File: src/rtl/glyph_pixel_reader.sv
`default_nettype none
// +----------------------------------------------------------------------+
// | glyph_pixel_reader: character-ROM row fetch and 4-bit pixel          |
// | serializer with a one-entry row buffer.  Rev 1.0                     |
// +----------------------------------------------------------------------+
module glyph_pixel_reader #(
  parameter logic [3:0] BLANK_PIXEL = 4'h0
) (
  input  logic        clk_i,
  input  logic        reset_i,
  input  logic        req_valid_i,
  output logic        req_ready_o,
  input  logic [7:0]  req_char_i,
  input  logic [3:0]  req_row_i,
  input  logic        req_invert_i,
  input  logic        flush_i,
  output logic [11:0] rom_addr_o,
  input  logic [31:0] rom_data_i,
  output logic [3:0]  pixel_o,
  output logic        pixel_valid_o,
  input  logic        pixel_ready_i
);

  logic        r_inflight;
  logic        r_inflight_inv;
  logic        r_buf_valid;
  logic [31:0] r_buf_data;
  logic        r_shift_valid;
  logic [31:0] r_shift_data;
  logic [2:0]  r_shift_cnt;

  logic        w_accept;
  logic        w_xfer;
  logic        w_last;
  logic        w_take_rom;
  logic [31:0] w_rom_word;

  assign rom_addr_o  = {req_char_i, req_row_i};
  assign req_ready_o = !reset_i && !r_inflight && !r_buf_valid && !flush_i;
  assign w_accept    = req_valid_i && req_ready_o;

  assign w_xfer      = r_shift_valid && pixel_ready_i;
  assign w_last      = w_xfer && (r_shift_cnt == 3'd7);
  assign w_rom_word  = rom_data_i ^ {32{r_inflight_inv}};
  // ROM word goes straight to the shifter when it is free by the end of this edge.
  assign w_take_rom  = r_inflight && (!r_shift_valid || w_last);

  assign pixel_valid_o = r_shift_valid;
  assign pixel_o       = r_shift_valid ? r_shift_data[3:0] : BLANK_PIXEL;

  always_ff @(posedge clk_i or posedge reset_i) begin
    if (reset_i) begin
      r_inflight     <= 1'b0;
      r_inflight_inv <= 1'b0;
    end else if (flush_i) begin
      r_inflight     <= 1'b0;
    end else begin
      r_inflight <= w_accept;
      if (w_accept) begin
        r_inflight_inv <= req_invert_i;
      end
    end
  end

  always_ff @(posedge clk_i or posedge reset_i) begin
    if (reset_i) begin
      r_buf_valid <= 1'b0;
      r_buf_data  <= 32'h0;
    end else if (flush_i) begin
      r_buf_valid <= 1'b0;
    end else if (r_inflight && !w_take_rom) begin
      r_buf_valid <= 1'b1;
      r_buf_data  <= w_rom_word;
    end else if (w_last && r_buf_valid) begin
      r_buf_valid <= 1'b0;
    end
  end

  always_ff @(posedge clk_i or posedge reset_i) begin
    if (reset_i) begin
      r_shift_valid <= 1'b0;
      r_shift_data  <= 32'h0;
      r_shift_cnt   <= 3'd0;
    end else if (flush_i) begin
      r_shift_valid <= 1'b0;
      r_shift_cnt   <= 3'd0;
    end else if (w_take_rom) begin
      r_shift_valid <= 1'b1;
      r_shift_data  <= w_rom_word;
      r_shift_cnt   <= 3'd0;
    end else if (w_last) begin
      // Buffered row takes over on the last-pixel edge so the stream has no bubble.
      r_shift_valid <= r_buf_valid;
      r_shift_data  <= r_buf_data;
      r_shift_cnt   <= 3'd0;
    end else if (w_xfer) begin
      r_shift_data  <= {4'h0, r_shift_data[31:4]};
      r_shift_cnt   <= r_shift_cnt + 3'd1;
    end
  end

endmodule
`default_nettype wire

File: config.mk
export PLATFORM = asap7
export DESIGN_NAME = glyph_pixel_reader
export DESIGN_NICKNAME = d
export VERILOG_FILES = /design/src/rtl/glyph_pixel_reader.sv
export SDC_FILE = /design/constraint.sdc
export NUM_CORES = 1
export LEC_CHECK = 0
export BUFFER_PORTS_ARGS = -buffer_cell BUFx2_ASAP7_75t_R
export CAP_MARGIN = 20
export CORE_ASPECT_RATIO = 0.6
export CORE_UTILIZATION = 63
export CORNER = BC
export DETAILED_ROUTE_END_ITERATION = 8
export HOLD_SLACK_MARGIN = 2.0
export PLACE_DENSITY_LB_ADDON = 0.3
export SETUP_SLACK_MARGIN = 5.0
export SLEW_MARGIN = 20
export SYNTH_ARGS = -nofsm -noshare
export SYNTH_HDL_FRONTEND = slang
export SYNTH_SLANG_ARGS = --single-unit
File: constraint.sdc
# times in ps, capacitances in fF
create_clock -name clk_i -period 764 [get_ports clk_i]
set_input_delay 191 -clock clk_i [delete_from_list [all_inputs] [get_ports clk_i]]
set_output_delay 191 -clock clk_i [all_outputs]
set_load 10 [all_outputs]
---- Word-level counts from Yosys, hierarchy flattened ----
Cells that the tools add are included.
operators by class
  $add $sub $neg .......................... 1
  equality and inequality tests ........... 1
  multiplexer cells ....................... 15
  bitwise logic cells ..................... 2
  reductions and logical operators ........ 23
operators with widths
  kind                   number
  $mux W32               3
  $xor A32 B32 Y32       1
  $mux W3                4
  $logic_and A1 B1 Y1    9
  $reduce_bool A3 Y1     3
  $mux W1                7
  $logic_not A1 Y1       6
  $reduce_and A2 Y1      3
  $mux W4                1
  $reduce_bool A4 Y1     1
  $add A3 B1 Y3 const B  1
  $eq A3 B3 Y1 const B   1
  $logic_or A1 B1 Y1     1
  $not A1 Y1             1
word-level totals
  bits in registers ....................... 71
  input bits .............................. 50
  output and inout port bits .............. 18
  logic and storage cells ................. 49

---- Depth between registers and ports, before layout ----
Gate-level depths: netlist of run 1.
  depth in word-level cells ............... 8
  gate-level depth with buffers ........... 8
  depth with buffers taken out ............ 5

---- Least setup slack after synthesis of run 1 ----
OpenSTA, ideal clock, no wires.
  path type ............................... input -> output
  from .................................... in reset_i
  to ...................................... out req_ready_o
  data arrival time ....................... 412.1 ps
  data required time ...................... 573.0 ps
  setup slack ............................. 160.9 ps
  stages .................................. 2
  buffers on the path ..................... 0
  path through ............................ INVx1 -> AND4x1
between the ends
  longest elaborated chain between the ends .. 4
RTL lines
  element                            RTL line  text
  start: declaration                 10        input logic reset_i,
  $logic_not A1 Y1 (no source line)  n/a
  $logic_and A1 B1 Y1 (3 in series)  39        assign req_ready_o = !reset_i && !r_inflight && !r_buf_valid && !flush_i;
  end: declaration                   12        output logic req_ready_o,
No other way between the ends.

---- Worst setup path in the final report of run 1 ----
Same ends and word-level chain as after synthesis.

==> results of run 1 <==
-- area by class of cell --
cell class / instances / area [µm²] / share of cell area (%)
Multi-Input combinational cell: 278 / 30.0 / 44.3
Sequential cell: 71 / 26.9 / 39.8
Timing Repair Buffer: 48 / 3.98 / 5.88
Tie cell: 71 / 3.11 / 4.59
Clock buffer: 14 / 1.65 / 2.43
Tap cell: 54 / 1.57 / 2.33
Inverter: 11 / 0.525 / 0.775
-- worst max-delay path, stage by stage --
cell and delay, ps:
BUFx2 12, INVx2 47, AND4x1 33, BUFx2 29
-- Yosys cell counts --
cell type | instances | share of area [%]
AND3x1 | 1 | 0.14
OAI21x1 | 1 | 0.19
XNOR2x2 | 20 | 5.3
TIEHIx1 | 1 | 0.072
BUFx4f | 1 | 0.19
AO21x2 | 10 | 1.7
AOI22x1 | 28 | 6.7
NAND2x1 | 8 | 1.1
AOI21x1 | 30 | 5.7
AO32x1 | 4 | 0.76
BUFx3 | 13 | 1.9
DFFASRHQNx1 | 71 | 44
BUFx2 | 25 | 3.0
AO21x1 | 12 | 1.7
NOR3x1 | 1 | 0.26
OA21x2 | 18 | 3.0
OR3x1 | 31 | 4.4
OA211x2 | 1 | 0.19
AND3x2 | 1 | 0.17
OR2x2 | 2 | 0.29
INVx1 | 9 | 0.64
XOR2x2 | 13 | 3.4
AND2x2 | 72 | 10
INVx2 | 2 | 0.19
BUFx6f | 4 | 0.95
AND4x1 | 3 | 0.50
NOR2x1 | 22 | 3.2
-- worst paths after layout --
check,endpoint,slack [ps],depth (start not counted)
setup / recovery,req_ready_o,258,4
hold / removal,r_shift_data[27],39,1
setup reg to reg,r_buf_data[28],407,4
hold reg to reg,r_shift_data[27],39,1
max in group asynchronous,r_buf_data[24],509,3
min in group asynchronous,r_buf_data[8],169,2
-- power by group through the flow --
stage | registers (mW) | clock network [mW] | logic, mW
after floorplan | 0.212 | 0 | 0.147
after global placement | 0.218 | 0 | 0.150
after detailed placement | 0.219 | 0 | 0.152
after CTS | 0.216 | 0.0980 | 0.153
after global routing | 0.218 | 0.102 | 0.160
final | 0.216 | 0.0976 | 0.154
-- cells by family after synthesis --
family / after synthesis / synth area share, %
AND/OR/NAND/NOR: 141 / 20.4
AO/OA/AOI/OAI: 104 / 20.0
flip-flops: 71 / 44.1
buffers and inverters: 54 / 6.83
XOR/XNOR: 33 / 8.67
other: 1 / 0.0716
-- sequential cells by signal (all words and copies together) (netlist names) --
signal,cells
pixel_valid_o,1
r_buf_data,32
r_buf_valid,1
r_inflight,1
r_inflight_inv,1
r_shift_cnt,3
r_shift_data,32
-- cells in the final DEF (no fill, tap or decap) --
cell type,synthesis,layout
INVx2,2,3
INVx1,9,8
OAI21x1,1,1
NAND2x1,8,8
BUFx12f,0,1
AND4x1,3,3
OA211x2,1,1
DFFASRHQNx1,71,71
BUFx16f,0,1
AND3x2,1,1
AO21x1,12,11
BUFx8,0,2
NOR2x1,22,22
BUFx12,0,1
AOI21x1,30,30
BUFx4,0,9
OA21x2,18,18
NOR3x1,1,1
BUFx2,25,45
AOI22x1,28,28
XNOR2x2,20,20
BUFx3,13,3
XOR2x2,13,13
TIEHIx1,1,71
AO21x2,10,11
AO32x1,4,4
AND3x1,1,1
OR3x1,31,31
OR2x2,2,2
AND2x2,72,72
-- metal layers --
| metal | GRT usage, % | vias up |
|---|---|---|
| M1 | - | 1440 |
| M2 | 23.9 | 2248 |
| M3 | 19.0 | 324 |
| M4 | 3.50 | 51 |
| M5 | 2.69 | 4 |
| M6 | 0.0916 | 0 |
| M7 | 0 | - |
==> flow_summary.ini, run 1 <==
[clock_tree]
cts_tree = built
cts_hold_buf = 0
clkSlewWorstSetupHoldPaths_ps = 16
post_cts_resized = 0
cts_sinks = 71
cts_made_buffers = 9
cts_setup_buffers = 0
clk_latency_ps = 45
htreeDepth = 3
clock_path_buffers = 2
cts-root-buf = BUFx4

[final_layout]
utilization_pct = 73.5
antenna_cells = 0
fin_nets = 540
syn_to_final_growth_pct = 10.9
final_cell_area_um2 = 67.7
drive_gt1_share_pct = 41.2
final-instance-count-excl-fill = 547
fillCellCount = 475

[setup_path]
crit_arrival_ps = 315
critPathLaunchType = input port
startpoint = reset_i
cp-end-kind = output port
cp.required_ps = 573
crit_type = input port to output port
r2r-start = pixel_valid_o
worst-path-max-fanout = 36

[detailed_routing]
drcViolationCount = 0
drt-total-wl_um = 1100
firstDrtPassIters = 4
via_per_inst = 7.44
routed-wl-m4_um = 141
antenna_left = 0
drt-m2-wl_um = 404
first_iter_violations = 111
wl_per_cell_um = 2.01
dr_total_vias = 4067
dr_wl_m3_um = 518

[sta]
slew_viol_final = 0
grt_setup_unrepaired = no
tightest_slew_ps = 166
finalHoldViolCount = 0
fin_ws_ps = 258
period_share_pct = 66.2
post-route-min-period_ps = 506
setup_viol = 0
clock_skew_ps = 2.56
tns_ps = 0
holdWs_ps = 38.8
clock.fmax_ghz = 1.98
maxSlewHeadroom_pct = 48.1

[pwr]
power_uw = 467
switching_share_pct = 30.3
p_leak_nw = 39.5
p_int_uw = 326
p_sw_uw = 142
pwr-share-clk_pct = 20.9
power_density_nw_per_um2 = 6900
comb_power_share_pct = 32.9
sequentialPowerShare_pct = 46.2
peakVddDrop_mv = 1.73

[logic_synthesis]
synth-seq-cells = 71
synthCells = 404
yosysWarnings = 1
netlist_area_um2 = 61.1
ys_seq_area_share_pct = 44.1
synth_area_per_cell_um2 = 0.151
yosysUniqueCellTypes = 27

[floorplan]
fp.dieW_um = 14.7
core_region_area_um2 = 92.1
rows = 27
start_util_pct = 66.3
die_h_um = 9.63
die_area_um2 = 142
ios = 68

[placed_design]
place_ws_ps = 258
gp_congestion = 0.556
dpl_cell_area_um2 = 65.5
numPortBuffers = 43
dp.cells = 531
dp_hpwl_um = 726

[min_path]
hp-class = register to register
hp-start = r_shift_data[27]

[global_routing]
track_usage_pct = 10.0
grt_pass1_vias = 3764
grt_pass1_wl_um = 1780
grt_max_degree = 53
grt_remaining_overflow = 0

[run_status]
status = finished clean

[run]
drv_cap = 0
No activity file was read; power rests on OpenSTA's default activity.
==> run 2, diff against run 1 <==
--- a/config.mk
+++ b/config.mk
@@ -8,7 +8,7 @@
 export BUFFER_PORTS_ARGS = -buffer_cell BUFx2_ASAP7_75t_R
 export CAP_MARGIN = 20
 export CORE_ASPECT_RATIO = 0.6
-export CORE_UTILIZATION = 63
+export CORE_UTILIZATION = 58
 export CORNER = BC
 export DETAILED_ROUTE_END_ITERATION = 8
 export HOLD_SLACK_MARGIN = 2.0
==> constraint.sdc (replaced) <==
# times in ps, capacitances in fF
create_clock -name clk_i -period 490 [get_ports clk_i]
set_input_delay 122.5 -clock clk_i [delete_from_list [all_inputs] [get_ports clk_i]]
set_output_delay 122.5 -clock clk_i [all_outputs]
set_load 10 [all_outputs]
==> run 2 against run 1 <==
Via count is 0.47% lower. Routed wire length is 3.7% higher. Clock skew is 0.48 ps higher. Clock-buffer cell count is 1 higher. Power is 62% higher. Critical path depth stayed put. Critical path type unchanged.
==> flow_summary.ini, run 2 (same netlist as run 1, synthesis figures left out) <==
[run_status]
status = finished clean

[final_layout]
reg_top3 = r_buf_data: 32 flops, r_shift_data: 32 flops, r_shift_cnt: 3 flops
register_area_um2 = 26.9
fillCellCount = 558
fin_nets = 541
final-instance-count-excl-fill = 554
syn_to_final_growth_pct = 11.2
final_common_cell = AND2x2
antenna_cells = 0
utilization_pct = 65.8
mostFrequentLayoutCells = AND2x2, DFFASRHQNx1, TIEHIx1
multi_input_area_um2 = 30.0
final_cell_area_um2 = 67.9
drive_gt1_share_pct = 41.5

[setup_path]
path_depth = 4
crit_type = input port to output port
cp-end-kind = output port
critPathTopFamily = buffers and inverters
critPathLaunchType = input port
cp_cell_sequence = BUFx2 -> INVx2 -> AND4x1 -> BUFx2
slowest_delay_ps = 34
ff2ff_path_depth = 6
cpMaxStageDelayCell = INVx2
crit_arrival_ps = 233
worst-path-max-fanout = 25
cp.required_ps = 368
crit_buf_inv = 3
crit_top_cell = BUFx2

[floorplan]
core_region_area_um2 = 103
die_area_um2 = 152
rows = 29
fp.dieW_um = 15.2
start_util_pct = 59.2
ios = 68
die_h_um = 9.95

[global_routing]
grt_max_degree = 49
track_usage_pct = 9.56
grt_remaining_overflow = 0
grt_pass1_wl_um = 1830
grt_pass1_vias = 3707

[sta]
clock.fmax_ghz = 2.81
slew_viol_final = 0
fin_ws_ps = 135
post-route-min-period_ps = 355
holdWs_ps = 38.4
maxSlewHeadroom_pct = 30.8
tightest_slew_ps = 221
clock_skew_ps = 3.04
finalHoldViolCount = 0
grt_setup_unrepaired = no
setup_viol = 0
tns_ps = 0
period_share_pct = 72.5

[pwr]
power_uw = 755
peakVddDrop_mv = 2.51
sequentialPowerShare_pct = 44.8
p_int_uw = 529
power_density_nw_per_um2 = 11100
pwr-share-clk_pct = 23.5
p_leak_nw = 39.1
switching_share_pct = 29.9
p_sw_uw = 226
comb_power_share_pct = 31.7

[clock_tree]
clkSlewWorstSetupHoldPaths_ps = 17
cts_setup_buffers = 0
clk_latency_ps = 47
clock_path_buffers = 2
cts_hold_buf = 0
post_cts_resized = 0
cts-root-buf = BUFx4
cts_made_buffers = 9
cts_sinks = 71
htreeDepth = 3
cts_tree = built

[placed_design]
dp.cells = 538
dp_hpwl_um = 737
gp_congestion = 0.559
dpl_cell_area_um2 = 65.9
numPortBuffers = 43
place_ws_ps = 135

[detailed_routing]
drt-total-wl_um = 1140
dr_total_vias = 4048
routed-wl-m4_um = 129
first_iter_violations = 108
wl_per_cell_um = 2.06
dr_wl_m3_um = 541
drt-m2-wl_um = 442
drcViolationCount = 0
antenna_left = 0
firstDrtPassIters = 3
via_per_inst = 7.31

[run]
drv_cap = 0

[min_path]
hold_path_depth = 1
hp-class = register to register
[run 2: cell types whose count changed in the layout (fill, tap and decap cells not counted), sizes merged]
| cell | change |
|---|---|
| BUF | +2 |
| INV | +1 |
[run 2: power by group through the flow]
stage | clock, mW | sequential (mW) | combinational [mW]
after CTS | 0.178 | 0.338 | 0.238
after floorplan | 0 | 0.330 | 0.229
after detailed placement | 0 | 0.344 | 0.237
after global placement | 0 | 0.342 | 0.234
after global routing | 0.184 | 0.341 | 0.249
final | 0.177 | 0.338 | 0.239
[run 2: cell type report]
| cell class | instances | area share, % |
|---|---|---|
| clock buffer | 15 | 2.85 |
| clock inverter | 1 | 0.107 |
| inverter | 11 | 0.773 |
| multi-input combinational | 278 | 44.1 |
| sequential | 71 | 39.6 |
| tap | 58 | 2.49 |
| tie | 71 | 4.57 |
| timing repair buffer | 49 | 5.47 |
[run 2: worst paths after layout]
kind / from / to / slack (ps)
worst min register to register: r_shift_data[12] / r_shift_data[12] / 38
max in group asynchronous: reset_i / r_buf_data[20] / 304
worst min-delay path: r_shift_data[12] / r_shift_data[12] / 38
min in group asynchronous: reset_i / r_shift_data[8] / 91
worst max register to register: pixel_valid_o / r_shift_data[14] / 211
worst max-delay path: reset_i / req_ready_o / 135
[run 2: metal layers]
layer,share of wire (%),global-route usage [%],vias to the layer above
M5,2.2,2.01,0
M6,0,0,0
M2,39,23.3,2281
M3,47,17.5,270
M4,11,4.28,53
M1,-,-,1444
M7,0,0,-
==> run 3, diff against run 2 <==
==> constraint.sdc (replaced) <==
# times in ps, capacitances in fF
create_clock -name clk_i -period 350 [get_ports clk_i]
set_input_delay 87.5 -clock clk_i [delete_from_list [all_inputs] [get_ports clk_i]]
set_output_delay 87.5 -clock clk_i [all_outputs]
set_load 10 [all_outputs]
==> run 3 against run 2 <==
Hold slack is essentially flat. Clock-buffer cell count is the same. Die area is the same. Via count grew 0.86%. Power grew 34%. Critical path type unchanged. Largest cell class unchanged.
==> flow_summary.ini, run 3 (same netlist as run 1, synthesis figures left out) <==
[run_status]
status = finished clean

[floorplan]
start_util_pct = 59.2
die_h_um = 9.95
die_area_um2 = 152
rows = 29
core_region_area_um2 = 103
ios = 68
fp.dieW_um = 15.2

[clock_tree]
htreeDepth = 3
cts_hold_buf = 0
cts_setup_buffers = 0
cts_tree = built
clk_latency_ps = 47
clock_path_buffers = 2
cts_sinks = 71
post_cts_resized = 0
cts-root-buf = BUFx4
clkSlewWorstSetupHoldPaths_ps = 16
cts_made_buffers = 9

[sta]
grt_setup_unrepaired = no
tightest_slew_ps = 159
post-route-min-period_ps = 275
maxSlewHeadroom_pct = 50.3
clock_skew_ps = 3.02
slew_viol_final = 0
fin_ws_ps = 75.3
period_share_pct = 78.5
finalHoldViolCount = 0
clock.fmax_ghz = 3.64
tns_ps = 0
setup_viol = 0

[min_path]
hp-class = register to register

[final_layout]
mostFrequentLayoutCells = AND2x2, DFFASRHQNx1, TIEHIx1
syn_to_final_growth_pct = 11.1
final_common_cell = AND2x2
drive_gt1_share_pct = 41.6
final_cell_area_um2 = 67.9
antenna_cells = 0
fin_nets = 543
reg_top3 = r_buf_data: 32 flops, r_shift_data: 32 flops, r_shift_cnt: 3 flops

[setup_path]
worst-path-max-fanout = 16
crit_arrival_ps = 187
cp-end-kind = output port
cp-endpoint = req_ready_o
rr_endpoint = r_shift_data[12]
r2r-start = pixel_valid_o
critPathLaunchType = input port
r2r_slack_ps = 94
startpoint = reset_i
cp.required_ps = 263
ff2ff_path_depth = 6
crit_type = input port to output port

[pwr]
p_leak_nw = 39.2
power_density_nw_per_um2 = 14900
peakVddDrop_mv = 3.19

[global_routing]
grt_pass1_vias = 3711
grt_max_degree = 58
gr-usage-m2_pct = 24.1
grt_pass1_wl_um = 1850
grt_util_m3_pct = 16.8
grt_remaining_overflow = 0
track_usage_pct = 9.59
grt.busiest_layer = M2
grt_util_m4_pct = 4.15

[placed_design]
dp_hpwl_um = 764
place_ws_ps = 76.0
numPortBuffers = 43
gp_congestion = 0.565
dpl_cell_area_um2 = 66.3

[detailed_routing]
dr_total_vias = 4083
antenna_left = 0
first_iter_violations = 114
drcViolationCount = 0
firstDrtPassIters = 4
via_per_inst = 7.36
wl_per_cell_um = 2.05
drt-total-wl_um = 1140

[run]
drv_cap = 0
==> run 3: cell count changes in the layout (fill, tap and decap cells not counted), sizes merged <==
cell and change:
INV -1, BUF +2
==> run 3: final cells by class <==
cell class | instances | area (µm²)
fill | 543 | 35.3
multi-input combinational | 278 | 30.0
sequential | 71 | 26.9
timing repair buffer | 51 | 4.07
tie | 71 | 3.11
tap | 58 | 1.69
clock buffer | 15 | 1.62
inverter | 11 | 0.525
==> run 3: how the worst min path moves through the flow <==
stage,startpoint,end,cells past startpoint
2_1_floorplan,r_shift_data[26],r_shift_data[26],1
3_3_place_gp,r_shift_data[27],r_shift_data[27],1
3_5_place_dp,r_shift_data[27],r_shift_data[27],1
4_1_cts,r_shift_data[27],r_shift_data[27],1
5_1_grt,r_shift_data[27],r_shift_data[27],1
6_report,r_shift_data[22],r_shift_data[22],1
==> run 3: per-layer routing <==
metal  share of wire [%]  routed length [µm]  vias to the layer above
M5                   2.8                  32                        0
M1                     -                   -                     1447
M7                     0                   0                        -
M2                    38                 437                     2265
M4                    13                 147                       50
M3                    46                 520                      321
M6                     0                   0                        0
==> run 3: power by group <==
part	total, mW	switching (mW)	internal (mW)
logic	0.337	0.140	0.197
registers	0.468	0.0678	0.400
clock network	0.210	0.102	0.108
==> run 3: worst max-delay path, cell delays in order <==
cell	delay, ps
BUFx2	12
INVx2	23
AND4x1	30
BUFx2	29
==> run 3: stage by stage <==
stage	hold slack (ps)	std cells	total power, mW	util [%]
after floorplan	36.8	474	0.781	-
after global placement	37.8	540	0.803	64.2
after detailed placement	38.1	540	0.808	64.2
after CTS	38.4	555	1.01	65.8
after global routing	39.2	555	1.04	65.8
final	38.4	555	1.01	65.8
